<file path="config.mk">
export PLATFORM = ihp-sg13g2
export DESIGN_NAME = pet_video_timing
export DESIGN_NICKNAME = d
export VERILOG_FILES = /design/src/rtl/pet_video_timing_pkg.sv /design/src/rtl/pet_video_timing_crtc_timing.sv /design/src/rtl/pet_video_timing.sv
export SDC_FILE = /design/constraint.sdc
export NUM_CORES = 1
export LEC_CHECK = 0
export BUFFER_PORTS_ARGS = -buffer_cell sg13g2_buf_2
export CORE_MARGIN = 30
export CORE_UTILIZATION = 64
export CTS_BUF_LIST = sg13g2_buf_2 sg13g2_buf_4 sg13g2_buf_8
export DETAILED_ROUTE_END_ITERATION = 10
export GPL_TIMING_DRIVEN = 0
export PLACE_DENSITY_LB_ADDON = 0.15
export SYNTH_ARGS = -nofsm -noshare
export SYNTH_HDL_FRONTEND = slang
export SYNTH_SLANG_ARGS = --single-unit
export TNS_END_PERCENT = 20
</file>
<file path="constraint.sdc">
create_clock -name clk16 -period 6.25 [get_ports clk16]
set_input_delay 0.625 -clock clk16 [delete_from_list [all_inputs] [get_ports clk16]]
set_output_delay 0.625 -clock clk16 [all_outputs]
set_load 0.02 [all_outputs]
</file>
<file path="src/rtl/pet_video_timing_pkg.sv">
// pet_video_timing_pkg: slot phase map, CRTC register widths and shared compare helpers.
package pet_video_timing_pkg;
   localparam int PHASE_W = 4;
   localparam int ADDR_W  = 12;
   localparam int HW = 8, HSW = 4, VHW = 5, VW = 7, VSW = 4, VAW = 5;
   localparam logic [PHASE_W-1:0] PI_START         = 4'd0;
   localparam logic [PHASE_W-1:0] PI_END           = 4'd3;
   localparam logic [PHASE_W-1:0] PI_STROBE_START  = 4'd1;
   localparam logic [PHASE_W-1:0] PI_STROBE_END    = 4'd2;
   localparam logic [PHASE_W-1:0] VIDEO_START      = 4'd4;
   localparam logic [PHASE_W-1:0] VIDEO_END        = 4'd9;
   localparam logic [PHASE_W-1:0] VIDEO_RAM_PHASE  = 4'd5;
   localparam logic [PHASE_W-1:0] VIDEO_ROM_PHASE  = 4'd8;
   localparam logic [PHASE_W-1:0] IO_START         = 4'd9;
   localparam logic [PHASE_W-1:0] CPU_START        = 4'd10;
   localparam logic [PHASE_W-1:0] CPU_STROBE_START = 4'd11;
   localparam logic [PHASE_W-1:0] CPU_STROBE_END   = 4'd14;
   localparam logic [PHASE_W-1:0] LOAD_PHASE       = 4'd15;

   typedef struct packed {
      logic [HW-1:0]  h_total;
      logic [HW-1:0]  h_disp;
      logic [HW-1:0]  h_sync_pos;
      logic [HSW-1:0] h_sync_width;
      logic [VHW-1:0] v_height;
      logic [VW-1:0]  v_total;
      logic [VW-1:0]  v_disp;
      logic [VW-1:0]  v_sync_pos;
      logic [VSW-1:0] v_sync_width;
      logic [VAW-1:0] v_adjust;
   } crtc_regs_t;

   function automatic logic in_phase(input logic [PHASE_W-1:0] p, input logic [PHASE_W-1:0] lo,
                                     input logic [PHASE_W-1:0] hi);
      return p >= lo && p <= hi;
   endfunction

   // Widened sum so a sync window near the top of the range cannot wrap; zero width is empty.
   function automatic logic in_window(input logic [7:0] val, input logic [7:0] pos, input logic [3:0] width);
      return val >= pos && {1'b0, val} < {1'b0, pos} + {5'd0, width};
   endfunction
endpackage

</file>
<file path="src/rtl/pet_video_timing_crtc_timing.sv">
// pet_video_timing_crtc_timing: character/scanline/row counters with sync and active compares.
// Counters advance once per character; timing outputs are registered one character late.
module pet_video_timing_crtc_timing
   import pet_video_timing_pkg::*;
(
   input  logic              clk16,
   input  logic              reset_n,
   input  logic              i_adv,
   input  crtc_regs_t        i_regs,
   output logic [ADDR_W-1:0] o_ma,
   output logic [3:0]        o_ra,
   output logic              o_active,
   output logic              o_h_sync,
   output logic              o_h_active,
   output logic              o_v_sync,
   output logic              o_v_active
);
   logic [HW-1:0]     r_h, w_h_n;
   logic [VW-1:0]     r_v, w_v_n;
   logic [VHW-1:0]    r_ra, w_ra_n;
   logic [ADDR_W-1:0] r_row, w_row_n;
   logic              r_adj, w_adj_n;
   logic              w_h_wrap, w_ra_wrap, w_adj_end, w_h_act;
   logic              r_h_sync, r_h_active, r_v_sync, r_v_active;

   assign w_h_act    = r_h < i_regs.h_disp;
   assign o_active   = w_h_act && !r_adj && r_v < i_regs.v_disp;
   assign o_ma       = r_row + {4'd0, r_h};
   assign o_ra       = r_ra[3:0];
   assign o_h_sync   = r_h_sync;
   assign o_h_active = r_h_active;
   assign o_v_sync   = r_v_sync;
   assign o_v_active = r_v_active;

   // ">=" rather than "==" so a counter stranded above a shrunken total still wraps.
   always_comb begin
      w_h_wrap  = r_h >= i_regs.h_total;
      w_ra_wrap = r_ra >= i_regs.v_height;
      w_adj_end = {1'b0, r_ra} + 6'd1 >= {1'b0, i_regs.v_adjust};
      w_h_n     = w_h_wrap ? '0 : r_h + 8'd1;
      w_v_n     = r_v;
      w_ra_n    = r_ra;
      w_row_n   = r_row;
      w_adj_n   = r_adj;
      if (w_h_wrap) begin
         if (r_adj ? w_adj_end : (w_ra_wrap && r_v >= i_regs.v_total && i_regs.v_adjust == '0)) begin
            w_v_n   = '0;
            w_ra_n  = '0;
            w_row_n = '0;
            w_adj_n = 1'b0;
         end else if (r_adj || !w_ra_wrap) begin
            w_ra_n = r_ra + 5'd1;
         end else if (r_v < i_regs.v_total) begin
            w_v_n   = r_v + 7'd1;
            w_ra_n  = '0;
            w_row_n = r_row + {4'd0, i_regs.h_disp};
         end else begin
            w_adj_n = 1'b1;
            w_ra_n  = '0;
         end
      end
   end

   always_ff @(posedge clk16 or negedge reset_n) begin
      if (!reset_n) begin
         r_h        <= '0;
         r_v        <= '0;
         r_ra       <= '0;
         r_row      <= '0;
         r_adj      <= 1'b0;
         r_h_sync   <= 1'b0;
         r_h_active <= 1'b0;
         r_v_sync   <= 1'b0;
         r_v_active <= 1'b0;
      end else if (i_adv) begin
         r_h        <= w_h_n;
         r_v        <= w_v_n;
         r_ra       <= w_ra_n;
         r_row      <= w_row_n;
         r_adj      <= w_adj_n;
         r_h_active <= w_h_act;
         r_h_sync   <= in_window(r_h, i_regs.h_sync_pos, i_regs.h_sync_width);
         r_v_active <= !w_adj_n && w_v_n < i_regs.v_disp;
         r_v_sync   <= !w_adj_n && in_window({1'b0, w_v_n}, {1'b0, i_regs.v_sync_pos}, i_regs.v_sync_width);
      end
   end
endmodule

</file>
<file path="src/rtl/pet_video_timing.sv">
// pet_video_timing: PET bus-slot sequencer and character video generator.
// Phase decode, fetch address mux and pixel shifter around the CRTC counters.
module pet_video_timing
   import pet_video_timing_pkg::*;
(
   input  logic              clk16,
   input  logic              reset_n,
   output logic              pi_select,
   output logic              pi_strobe,
   output logic              video_select,
   output logic              video_ram_strobe,
   output logic              video_rom_strobe,
   output logic              cpu_select,
   output logic              io_select,
   output logic              cpu_strobe,
   output logic [ADDR_W-1:0] addr_out,
   input  logic [7:0]        data_in,
   input  logic [7:0]        h_char_total,
   input  logic [7:0]        h_char_displayed,
   input  logic [7:0]        h_sync_pos,
   input  logic [3:0]        h_sync_width,
   input  logic [4:0]        v_char_height,
   input  logic [6:0]        v_char_total,
   input  logic [6:0]        v_char_displayed,
   input  logic [6:0]        v_sync_pos,
   input  logic [3:0]        v_sync_width,
   input  logic [4:0]        v_adjust,
   output logic              video,
   output logic              h_sync,
   output logic              h_active,
   output logic              v_sync,
   output logic              v_active
);
   logic [PHASE_W-1:0] r_phase, w_phase_n;
   logic [7:0]         r_slots, w_slots;
   logic [ADDR_W-1:0]  r_addr, w_ma;
   logic [7:0]         r_char, r_rom, r_shift;
   logic [3:0]         w_ra;
   logic               w_active, w_load;
   crtc_regs_t         w_regs;

   assign w_phase_n = r_phase + 4'd1;
   assign w_load    = r_phase == LOAD_PHASE;
   assign addr_out  = r_addr;
   assign video     = r_shift[7];
   assign w_regs    = '{h_total: h_char_total, h_disp: h_char_displayed, h_sync_pos: h_sync_pos,
                        h_sync_width: h_sync_width, v_height: v_char_height, v_total: v_char_total,
                        v_disp: v_char_displayed, v_sync_pos: v_sync_pos, v_sync_width: v_sync_width,
                        v_adjust: v_adjust};
   // Decoded from the next phase so each registered slot lines up with the phase it names.
   assign w_slots   = {in_phase(w_phase_n, PI_START, PI_END),
                       in_phase(w_phase_n, PI_STROBE_START, PI_STROBE_END),
                       in_phase(w_phase_n, VIDEO_START, VIDEO_END),
                       in_phase(w_phase_n, VIDEO_RAM_PHASE, VIDEO_RAM_PHASE),
                       in_phase(w_phase_n, VIDEO_ROM_PHASE, VIDEO_ROM_PHASE),
                       in_phase(w_phase_n, CPU_START, LOAD_PHASE),
                       in_phase(w_phase_n, IO_START, LOAD_PHASE),
                       in_phase(w_phase_n, CPU_STROBE_START, CPU_STROBE_END)};
   assign {pi_select, pi_strobe, video_select, video_ram_strobe, video_rom_strobe,
           cpu_select, io_select, cpu_strobe} = r_slots;

   pet_video_timing_crtc_timing u_crtc (
      .clk16      (clk16),
      .reset_n    (reset_n),
      .i_adv      (w_load),
      .i_regs     (w_regs),
      .o_ma       (w_ma),
      .o_ra       (w_ra),
      .o_active   (w_active),
      .o_h_sync   (h_sync),
      .o_h_active (h_active),
      .o_v_sync   (v_sync),
      .o_v_active (v_active)
   );

   // Address is held one phase either side of each strobe; new pixels start on even phases.
   always_ff @(posedge clk16 or negedge reset_n) begin
      if (!reset_n) begin
         r_phase <= '0;
         r_slots <= '0;
         r_addr  <= '0;
         r_char  <= '0;
         r_rom   <= '0;
         r_shift <= '0;
      end else begin
         r_phase <= w_phase_n;
         r_slots <= w_slots;
         if (in_phase(w_phase_n, VIDEO_RAM_PHASE - 4'd1, VIDEO_RAM_PHASE + 4'd1))
            r_addr <= w_ma;
         else if (in_phase(w_phase_n, VIDEO_ROM_PHASE - 4'd1, VIDEO_ROM_PHASE + 4'd1))
            r_addr <= {r_char, w_ra};
         if (r_phase == VIDEO_RAM_PHASE)
            r_char <= data_in;
         if (r_phase == VIDEO_ROM_PHASE)
            r_rom <= data_in;
         if (w_load)
            r_shift <= w_active ? r_rom : '0;
         else if (r_phase[0])
            r_shift <= {r_shift[6:0], 1'b0};
      end
   end
endmodule

</file>
==> results of run 1 <==
==> layout by cell type, fill, tap and decap left out <==
cell      Yosys  layout
buf_2        12     107
o21ai_1     106     106
dfrbpq_1     85      85
inv_1        68      79
nand2_1      79      79
nor2_1       77      77
buf_1        36      75
a21oi_1      58      58
xnor2_1      32      32
a22oi_1      28      28
mux2_1       27      27
a221oi_1     25      25
nand3_1      23      23
buf_8         4      20
or2_1        19      19
xor2_1       18      18
a21o_1       17      17
nor3_1       14      14
nand2b_1     14      14
nor2b_1      13      13
and2_1       12      12
nand4_1      10      10
nor4_1        9       9
or3_1         6       6
or4_1         4       4
and3_1        4       4
buf_4         2       3
a21oi_2       2       2
nand3b_1      1       1
inv_2         1       1
nor4_2        1       1
==> through the flow <==
step / setup WS (ns) / util (%) / cells
floorplan: 3.96 / - / 807
global placement: 3.60 / 70.9 / 902
detailed placement: 3.48 / 72.5 / 941
CTS: 3.70 / 75.2 / 969
global route: 3.51 / 75.2 / 969
finish: 3.66 / 75.2 / 969
==> power groups by stage <==
| stage | Clock [mW] | Sequential [mW] | Combinational (mW) |
|---|---|---|---|
| floorplan | 0 | 0.757 | 0.0812 |
| global placement | 0 | 0.757 | 0.129 |
| detailed placement | 0 | 0.756 | 0.139 |
| CTS | 0.351 | 0.749 | 0.140 |
| global route | 0.370 | 0.750 | 0.155 |
| finish | 0.344 | 0.749 | 0.142 |
==> synthesized netlist by cell type (all sizes together) <==
master and number:
xnor2 32, nand3 23, a22oi 28, nand3b 1
nand2b 14, xor2 18, nor2b 13, and2 12
nand4 10, nor3 14, nor4 10, a221oi 25
and3 4, or4 4, nor2 77, nand2 79
a21o 17, o21ai 106, dfrbpq 85, a21oi 60
inv 69, mux2 27, or2 19, or3 6
buf 54
==> logic make-up after synthesis <==
| logic type | after synthesis |
|---|---|
| muxes | 27 |
| and+or+nand+nor | 286 |
| buffers and inverters | 123 |
| xor gates and xnor gates | 50 |
| DFF | 85 |
| AOI/OAI and AO/OA | 236 |
==> worst paths after layout <==
path / startpoint / end / slack (ns) / depth (start not counted)
setup / recovery: u_crtc.r_ra[2] / u_crtc.o_v_sync / 3.66 / 17
setup reg to reg: u_crtc.r_ra[2] / u_crtc.o_v_sync / 3.66 / 17
hold / removal: u_crtc.o_h_active / u_crtc.o_h_active / 0.29 / 2
min in group asynchronous: reset_n / u_crtc.r_row[7] / 0.68 / 2
max in group asynchronous: reset_n / r_char[7] / 4.98 / 4
hold reg to reg: u_crtc.o_h_active / u_crtc.o_h_active / 0.29 / 2
==> state kept, by name, summed over array words and instances, names as in the netlist <==
register	count
u_crtc.r_row	12
r_rom	8
u_crtc.r_adj	1
u_crtc.o_v_sync	1
r_slots	8
u_crtc.o_h_sync	1
r_shift	8
u_crtc.r_ra	5
u_crtc.o_v_active	1
u_crtc.o_h_active	1
u_crtc.r_h	8
addr_out	12
u_crtc.r_v	7
r_phase	4
r_char	8
==> area by class of cell <==
class / instances / area [um2] / area share (%)
Inverter: 69 / 377 / 2.98
Multi-Input combinational cell: 599 / 6040 / 47.7
Clock inverter: 11 / 59.9 / 0.473
Timing Repair Buffer: 134 / 1140 / 9.04
Buffer: 54 / 494 / 3.90
Clock buffer: 17 / 392 / 3.09
Sequential cell: 85 / 4160 / 32.9
==> worst max-delay path: stages (launching register included) <==
cell and delay (ns):
dfrbpq_1 0.18, buf_2 0.08, buf_1 0.16, inv_1 0.11
a221oi_1 0.17, a221oi_1 0.10, buf_1 0.14, nor4_1 0.19
a22oi_1 0.12, a21oi_1 0.23, buf_2 0.15, buf_1 0.18
o21ai_1 0.13, a21oi_1 0.09, o21ai_1 0.06, nor4_1 0.17
a21oi_1 0.10, a221oi_1 0.09
==> layer usage <==
metal / track usage (%) / wire length (um) / part of all wire, %
Metal3: 14.0 / 11000 / 42
Metal2: 24.8 / 13500 / 51
Metal5: 0 / 118 / 0.45
Metal4: 0.340 / 1730 / 6.6
==> run metrics, run 1 <==
outcome complete, but fails checks; violated checks fanout limit; Die Span X 192 um; placed cell areas 0.0122 mm2; Synth Cell Area 0.0111 mm2; global-route wire length before repair 40.1 mm; number of synthesized register bits 85; die height 192 um; gpl congestion 0.534; compound-cell area share of the yosys netlist 21.7%; Clock power frac 27.9%; Layout area overhead 14.4%; number of DRC markers in iteration 0 562; H-tree depth 4; Worst-Margin Slew 0.401 ns; max frequency 386 MHz; Net Count, Synth 880; largest family of logic cells by synthesized area simple AND/OR/NAND/NOR gates; routed wire length 26.3 mm; cell row count 34; Post-CTS Hold Fix Bufs 0; HPWL Detailed 21.2 mm; Net Switching 0.236 mW; cells after synthesis 807; Vias/cell 6.56; vias in the first global route 6082; required time worst endpoint 6.45 ns; Setup violations, final 0; Syn Area/Cell 13.7 um2; antenna violations before repair 0; Root Buffer buf_4; CTS sink cnt 85; drt wl/cell 27.2 um; die area 0.0367 mm2; max capacitance violation total 0; synth top area cells dfrbpq_1 (38%), o21ai_1 (8.7%), nand2_1 (5.2%), nor2_1 (5.0%), a21oi_1 (4.8%); CTS tree done; Final Power 1.24 mW; min cycle time layout 2.59 ns; pins over their fanout limit 1; port bufs 95; combinational share of power 11.5%; router iterations before antenna repair 5; n_diodes 0; internal power 1.00 mW; Resize count post-CTS 0; CP Capture Type register; nets 1033; simple logic cell fraction of the synthesized area 21.9%; fill count 794; VDD IR max 2.50 mV; Startpoint Class register; Max Slew Vio Count 0; Worst-path clk slew 0.04 ns; Synth cell types 31; Ys Warns 1; worst skew pair latency 0.34 ns; leakage 334 nW; Reg power frac 60.6%; critical path type register to register; Num CTS Buffers 17; PD cells 97.5 mW/mm2; register area share after synthesis 37.6%; largest net degree at the start of global routing 17; hold slack 0.285 ns; Routed Antenna Nets 0; critical path fanouts, max 8; share of layout cells above drive strength 1 13.8%; clock tree buffer depth 2; io pins 98; Synth top area share 37.6%; xor/xnor share of the synthesized area 6.56%; Overall Global Routing Usage 9.48%; sw frac 19.1%; tap cells 0; mux cell area share after synthesis 4.43%; Vias 6354; Final Hold Vio Count 0; Starting Density 65.7%; post-CTS setup buffers 0; relative slew slack 84.0%; Fin Clk Skew 0.00791 ns; final setup TNS 0 ns; Finished Cell Area 0.0127 mm2; DRC 0; leading area contributor after synthesis dfrbpq_1; Hold Crit Class register to register; Remaining Overflow, GRT 0; Worst EP arrival 2.78 ns; final period utilization 41.4%; unrepaired setup endpoints after global routing false; CORE AREA 0.0168 mm2
Note: power is estimated with default switching activity, not from simulation.
==> inputs of run 2 (changes only) <==
Settings changed: ABC_AREA from default to 1, CORE_UTILIZATION 64 to 54.
Clock period 6.25 ns to 2.2 ns, I/O delays scaled along.
==> run metrics, run 2 <==
outcome complete, but fails checks (unchanged); violated checks fanout limit (unchanged); required time worst endpoint 2.32 ns (was 6.45 ns); Die Span X 199 um (was 192 um); Vias 5625 (was 6354); Num CTS Buffers 17 (unchanged); R2R cell count 18 (was 17); WP buf/inv 9 (was 6); Starting Density 55.6% (was 65.7%); die area 0.0397 mm2 (was 0.0367 mm2); Worst-Margin Slew 0.346 ns (was 0.401 ns); Final Util 64.3% (was 75.2%); largest net degree at the start of global routing 17 (unchanged); min cycle time layout 1.99 ns (was 2.59 ns); synth top area cells dfrbpq_1 (40%), nand2_1 (9.2%), o21ai_1 (6.7%), nor2_1 (5.5%), inv_1 (5.0%) (was dfrbpq_1 (38%), o21ai_1 (8.7%), nand2_1 (5.2%), nor2_1 (5.0%), a21oi_1 (4.8%)); CP Depth 18 (was 17); unrepaired setup endpoints after global routing false (unchanged); most used cell along the critical path nor2_1; Placed Cells 916 (was 941); PD cells 376 mW/mm2 (was 97.5 mW/mm2); Remaining Overflow, GRT 0 (unchanged); pins over their fanout limit 1 (unchanged); critical path type register to register (unchanged); reg-to-reg critical path endpoint u_crtc.r_row[11] (was u_crtc.o_v_sync); CP Launch Point r_phase[0] (was u_crtc.r_ra[2]); share of layout cells above drive strength 1 23.3% (was 13.8%); CTS tree done (unchanged); top_reg_cell synth dfrbpq_1 (unchanged); Max Slew Vio Count 0 (unchanged); register area share after synthesis 39.7% (was 37.6%); max frequency 503 MHz (was 386 MHz); placed cell areas 0.0116 mm2 (was 0.0122 mm2); Post-CTS Hold Fix Bufs 0 (unchanged); reg-to-reg setup timing slack 0.21 ns (was 3.66 ns); cell row count 36 (was 34); Worst EP arrival 2.11 ns (was 2.78 ns); CP max stage cell nand3_1 (was a21oi_1); relative slew slack 86.2% (was 84.0%); CP Capture Type register (unchanged); HPWL Detailed 19.6 mm (was 21.2 mm); Final Hold Vio Count 0 (unchanged); fill count 1017 (was 794); global-route wire length before repair 36.6 mm (was 40.1 mm); VDD IR max 4.42 mV (was 2.50 mV); Net Count, Synth 861 (was 880); number of DRC markers in iteration 0 348 (was 562); CTS sink cnt 85 (unchanged); Syn Area/Cell 13.3 um2 (was 13.7 um2); commonest cells after routing, fill and taps aside nand2_1 (133), inv_1 (107), buf_2 (103), dfrbpq_1 (85), nor2_1 (80) (was buf_2 (107), o21ai_1 (106), dfrbpq_1 (85), inv_1 (79), nand2_1 (79)); DRC 0 (unchanged); CORE AREA 0.0189 mm2 (was 0.0168 mm2); Placement Setup Slack -0.177 ns (was 3.48 ns); clock tree buffer depth 2 (unchanged); number of synthesized register bits 85 (unchanged); Setup violations, final 0 (unchanged); Crit path max-delay family buffers and inverters (was compound AO/OA/AOI/OAI gates); Synth cell types 37 (was 31); leading area contributor after synthesis dfrbpq_1 (unchanged); Layout area overhead 15.7% (was 14.4%); Ys Warns 1 (unchanged); tap cells 0 (unchanged); Finished Cell Area 0.0121 mm2 (was 0.0127 mm2); Fin Clk Skew 0.00558 ns (was 0.00791 ns); drt wl/cell 24.8 um (was 27.2 um); H-tree depth 4 (unchanged); Hold Crit Class input pin to register (was register to register); hold slack 0.190 ns (was 0.285 ns); Final Power 4.57 mW (was 1.24 mW); final period utilization 90.4% (was 41.4%); max capacitance violation total 0 (unchanged); Startpoint Class register (unchanged); port bufs 97 (was 95); worst skew pair latency 0.23 ns (was 0.34 ns); CP Capture Point u_crtc.r_row[11] (was u_crtc.o_v_sync); Worst-path clk slew 0.03 ns (was 0.04 ns); commonest non-fill, non-tap cell in the layout nand2_1 (was buf_2); Routed Antenna Nets 0 (unchanged); commonest cells in the netlist nand2_1 (133), inv_1 (97), dfrbpq_1 (85), nor2_1 (80), o21ai_1 (78) (was o21ai_1 (106), dfrbpq_1 (85), nand2_1 (79), nor2_1 (77), inv_1 (68)); crit-path cells buf_2 > inv_4 > buf_2 > nor2_1 > inv_1 > nor2_1 > buf_4 > buf_4 > inv_4 > buf_2 > nor2_1 > inv_2 > a21oi_2 > nand3_1 > nor3_2 > nand2_2 > nand2b_2 > nor2_1 (was buf_2 > buf_1 > inv_1 > a221oi_1 > a221oi_1 > buf_1 > nor4_1 > a22oi_1 > a21oi_1 > buf_2 > buf_1 > o21ai_1 > a21oi_1 > o21ai_1 > nor4_1 > a21oi_1 > a221oi_1); count leader, synth nand2_1 (was o21ai_1); CP peak stage delay 0.18 ns (was 0.23 ns); die height 199 um (was 192 um); Non-Filler Instances 950 (was 969); router iterations before antenna repair 5 (unchanged); leakage 490 nW (was 334 nW); Overall Global Routing Usage 7.99% (was 9.48%); Synth Cell Area 0.0105 mm2 (was 0.0111 mm2); Vias/cell 5.92 (was 6.56); Root Buffer buf_8 (was buf_4); critical path fanouts, max 8 (unchanged); cells after synthesis 788 (was 807); final setup TNS 0 ns (unchanged); routed wire length 23.5 mm (was 26.3 mm); final worst slack 0.210 ns (was 3.66 ns); n_diodes 0 (unchanged); vias in the first global route 5605 (was 6082); Synth top area share 39.7% (was 37.6%); io pins 98 (unchanged); gpl congestion 0.549 (was 0.534); Reg2Reg Launch Point r_phase[0] (was u_crtc.r_ra[2]); nets 1014 (was 1033); antenna violations before repair 0 (unchanged)
[run 2: cell types whose count changed in the layout (fill, tap and decap cells not counted), moves of 11 or more]
cell      previous run  this run
buf_1               75        42
or2_1               19         1
a221oi_1            25         4
nand2_2              0        42
a21oi_1             58        40
nand2_1             79       133
xnor2_1             32        18
nor2_2               0        11
inv_1               79       107
o21ai_1            106        78
mux2_1              27         1
[run 2: metal layers]
metal	part of all wire, %	wire, um	track usage (%)	up-vias
Metal4	5.0	1180	0.379	2
Metal1	-	-	-	2945
Metal2	51	12100	20.0	2505
Metal3	44	10300	12.4	173
Metal5	0.060	14	0	-
[run 2: layout make-up]
| type | count | area [um2] | area share, % |
|---|---|---|---|
| Buffer | 24 | 348 | 2.87 |
| Multi-Input combinational cell | 566 | 5280 | 43.5 |
| Clock buffer | 17 | 401 | 3.30 |
| Clock inverter | 11 | 59.9 | 0.493 |
| Timing Repair Buffer | 134 | 1180 | 9.70 |
| Inverter | 113 | 700 | 5.77 |
| Sequential cell | 85 | 4160 | 34.3 |
[run 2: kinds of logic (layout without fill, tap and decap cells)]
logic type | after synthesis | in the layout | share of synthesized area [%]
buf+inv | 137 | 299 | 9.98
flops | 85 | 85 | 39.7
xor+xnor | 36 | 36 | 4.98
compound gates | 173 | 173 | 16.5
mux | 1 | 1 | 0.173
simple gates | 356 | 356 | 28.6
[run 2: worst min path at each step]
stage                     from               to  slack [ns]  cells after the start
2_1_floorplan       r_phase[2]       r_slots[6]        0.26                      1
3_3_place_gp   u_crtc.o_h_sync  u_crtc.o_h_sync        0.28                      2
3_5_place_dp       addr_out[0]      addr_out[0]        0.28                      2
4_1_cts             data_in[3]        r_char[3]        0.18                      3
5_1_grt             data_in[3]         r_rom[3]        0.17                      3
6_report            data_in[3]        r_char[3]        0.19                      3
[run 2: power by group]
part | switching [mW] | total [mW] | internal, mW
clock network | 0.404 | 0.982 | 0.577
registers | 0.116 | 2.40 | 2.28
logic | 0.696 | 1.19 | 0.495
[run 2: tightest hold or removal path, stage by stage]
cell	delay (ns)
buf_2	0.06
inv_1	0.05
o21ai_1	0.06
[run 2: what timing repair did]
item | CTS | global route
pin swaps | 0 | 4
resized for setup | 3 | 7
hold endpoints to repair | 0 | 0
setup buffers | 0 | 6
endpoints found under the setup margin | 9 | 11
==> inputs of run 3 (changes only) <==
Settings changed: CORE_UTILIZATION 54 to 49.
==> run metrics, run 3 (same netlist as run 2, synthesis figures left out) <==
worst skew pair latency 0.23 ns (about the same); Vias 5415 (was 5625); Starting Density 50.0% (was 55.6%); max frequency 488 MHz (was 503 MHz); die height 206 um (was 199 um); PD cells 377 mW/mm2 (was 376 mW/mm2); pins over their fanout limit 1 (unchanged); Worst-Margin Slew 0.398 ns (was 0.346 ns); Layout area overhead 15.3% (was 15.7%); Die Span X 206 um (was 199 um); router iterations before antenna repair 4 (was 5); H-tree depth 4 (unchanged); Remaining Overflow, GRT 0 (unchanged); leakage 619 nW (was 490 nW); tap cells 0 (unchanged); global-route wire length before repair 35.5 mm (was 36.6 mm); Overall Global Routing Usage 7.20% (was 7.99%); gpl congestion 0.526 (was 0.549); CTS sink cnt 85 (unchanged); port bufs 97 (unchanged); Max Slew Vio Count 0 (unchanged); CP Capture Type register (unchanged); largest net degree at the start of global routing 17 (unchanged); violated checks fanout limit (unchanged); Vias/cell 5.72 (was 5.92); CORE AREA 0.0210 mm2 (was 0.0189 mm2); min cycle time layout 2.05 ns (was 1.99 ns); antenna violations before repair 0 (unchanged); unrepaired setup endpoints after global routing false (unchanged); nets 1010 (was 1014); CTS tree done (unchanged); DRC 0 (unchanged); Final Util 57.7% (was 64.3%); critical path fanouts, max 8 (unchanged); Root Buffer buf_8 (unchanged); routed wire length 22.9 mm (was 23.5 mm); Routed Antenna Nets 0 (unchanged); drt wl/cell 24.3 um (was 24.8 um); VDD IR max 12.4 mV (was 4.42 mV); Metal3 wire length 10.4 mm (was 10.3 mm); Worst EP arrival 2.14 ns (was 2.11 ns); Startpoint Class register (unchanged); vias in the first global route 5639 (was 5605); Hold Crit Class input pin to register (unchanged); Final Hold Vio Count 0 (unchanged); clock tree buffer depth 2 (unchanged); cell row count 38 (was 36); number of DRC markers in iteration 0 305 (was 348); commonest non-fill, non-tap cell in the layout nand2_1 (unchanged); relative slew slack 84.1% (was 86.2%); Post-CTS Hold Fix Bufs 0 (unchanged); required time worst endpoint 2.29 ns (was 2.32 ns); Worst-path clk slew 0.03 ns (about the same); share of layout cells above drive strength 1 23.4% (was 23.3%); Num CTS Buffers 17 (unchanged); outcome complete, but fails checks (unchanged); Setup violations, final 0 (unchanged); Metal4 wire len 458 um (was 1.18 mm); die area 0.0426 mm2 (was 0.0397 mm2); critical path type register to register (unchanged); final period utilization 93.1% (was 90.4%); Final Power 4.56 mW (was 4.57 mW); commonest cells after routing, fill and taps aside nand2_1 (133), inv_1 (107), buf_2 (105), dfrbpq_1 (85), nor2_1 (79) (was nand2_1 (133), inv_1 (107), buf_2 (103), dfrbpq_1 (85), nor2_1 (80)); Fin Clk Skew 0.00554 ns (was 0.00558 ns); HPWL Detailed 19.2 mm (was 19.6 mm); max capacitance violation total 0 (unchanged); DRT Metal2 WL 12.1 mm (about the same); io pins 98 (unchanged); n_diodes 0 (unchanged)
[run 3: cell types whose count changed in the layout (fill, tap and decap cells not counted)]
cell / previous run / this run
buf_4: 7 / 4
nor2_1: 80 / 79
nor2_2: 11 / 12
buf_2: 103 / 105
buf_1: 42 / 39
[run 3: power by group]
group          internal [mW]  total (mW)  switching [mW]
sequential              2.28        2.40           0.118
clock                  0.577       0.991           0.413
combinational          0.486        1.17           0.686
[run 3: final cells by class]
type	instances	area [um2]
clock inverters	11	59.9
plain buffers	24	348
multi-input cells	566	5290
flip-flops and latches	85	4160
fillers	1209	8870
inverters	113	700
clock buffers	17	401
repair buffers	130	1130
[run 3: routing by layer]
layer | global-route usage [%] | part of all wire [%] | vias up
Metal1 | - | - | 2921
Metal5 | 0 | 0.017 | -
Metal4 | 0.0622 | 2.0 | 2
Metal3 | 11.8 | 45 | 89
Metal2 | 17.5 | 53 | 2403
[run 3: critical path: stages, from the launching register on]
cell and delay [ns]:
dfrbpq_1 0.17, buf_2 0.12, inv_4 0.04, buf_2 0.12, nor2_1 0.10, inv_1 0.09
nor2_2 0.08, buf_4 0.11, buf_2 0.15, inv_4 0.04, buf_2 0.13, nor2_1 0.12
inv_2 0.09, a21oi_2 0.09, buf_2 0.11, buf_2 0.14, a21oi_1 0.09, nor3_1 0.12
[run 3: final timing paths]
path | cells after the start | start | to | slack (ns)
worst max-delay path | 17 | r_phase[0] | u_crtc.r_row[8] | 0.15
worst min register to register | 2 | u_crtc.o_h_sync | u_crtc.o_h_sync | 0.29
min in group asynchronous | 3 | reset_n | u_crtc.r_ra[2] | 0.48
worst min-delay path | 3 | data_in[1] | r_char[1] | 0.20
worst max register to register | 17 | r_phase[0] | u_crtc.r_row[8] | 0.15
max in group asynchronous | 5 | reset_n | r_slots[1] | 1.12
[run 3: metrics by stage]
step	cell area, um2	cells	hold WS [ns]	setup TNS [ns]	setup WS [ns]
global placement	11400	885	0.277	0	0.351
finish	12100	946	0.198	0	0.151
global route	12100	946	0.181	0	0.00108
detailed placement	11600	917	0.283	-1.48	-0.275
floorplan	10500	788	0.262	0	0.562
CTS	12100	945	0.186	0	0.00167
[run 3: timing repair]
| action | 4_1_cts | 5_1_grt |
|---|---|---|
| resized for setup | 4 | 5 |
| endpoints found under the setup margin | 10 | 12 |
| setup buffers | 0 | 1 |
| pin swaps | 0 | 1 |
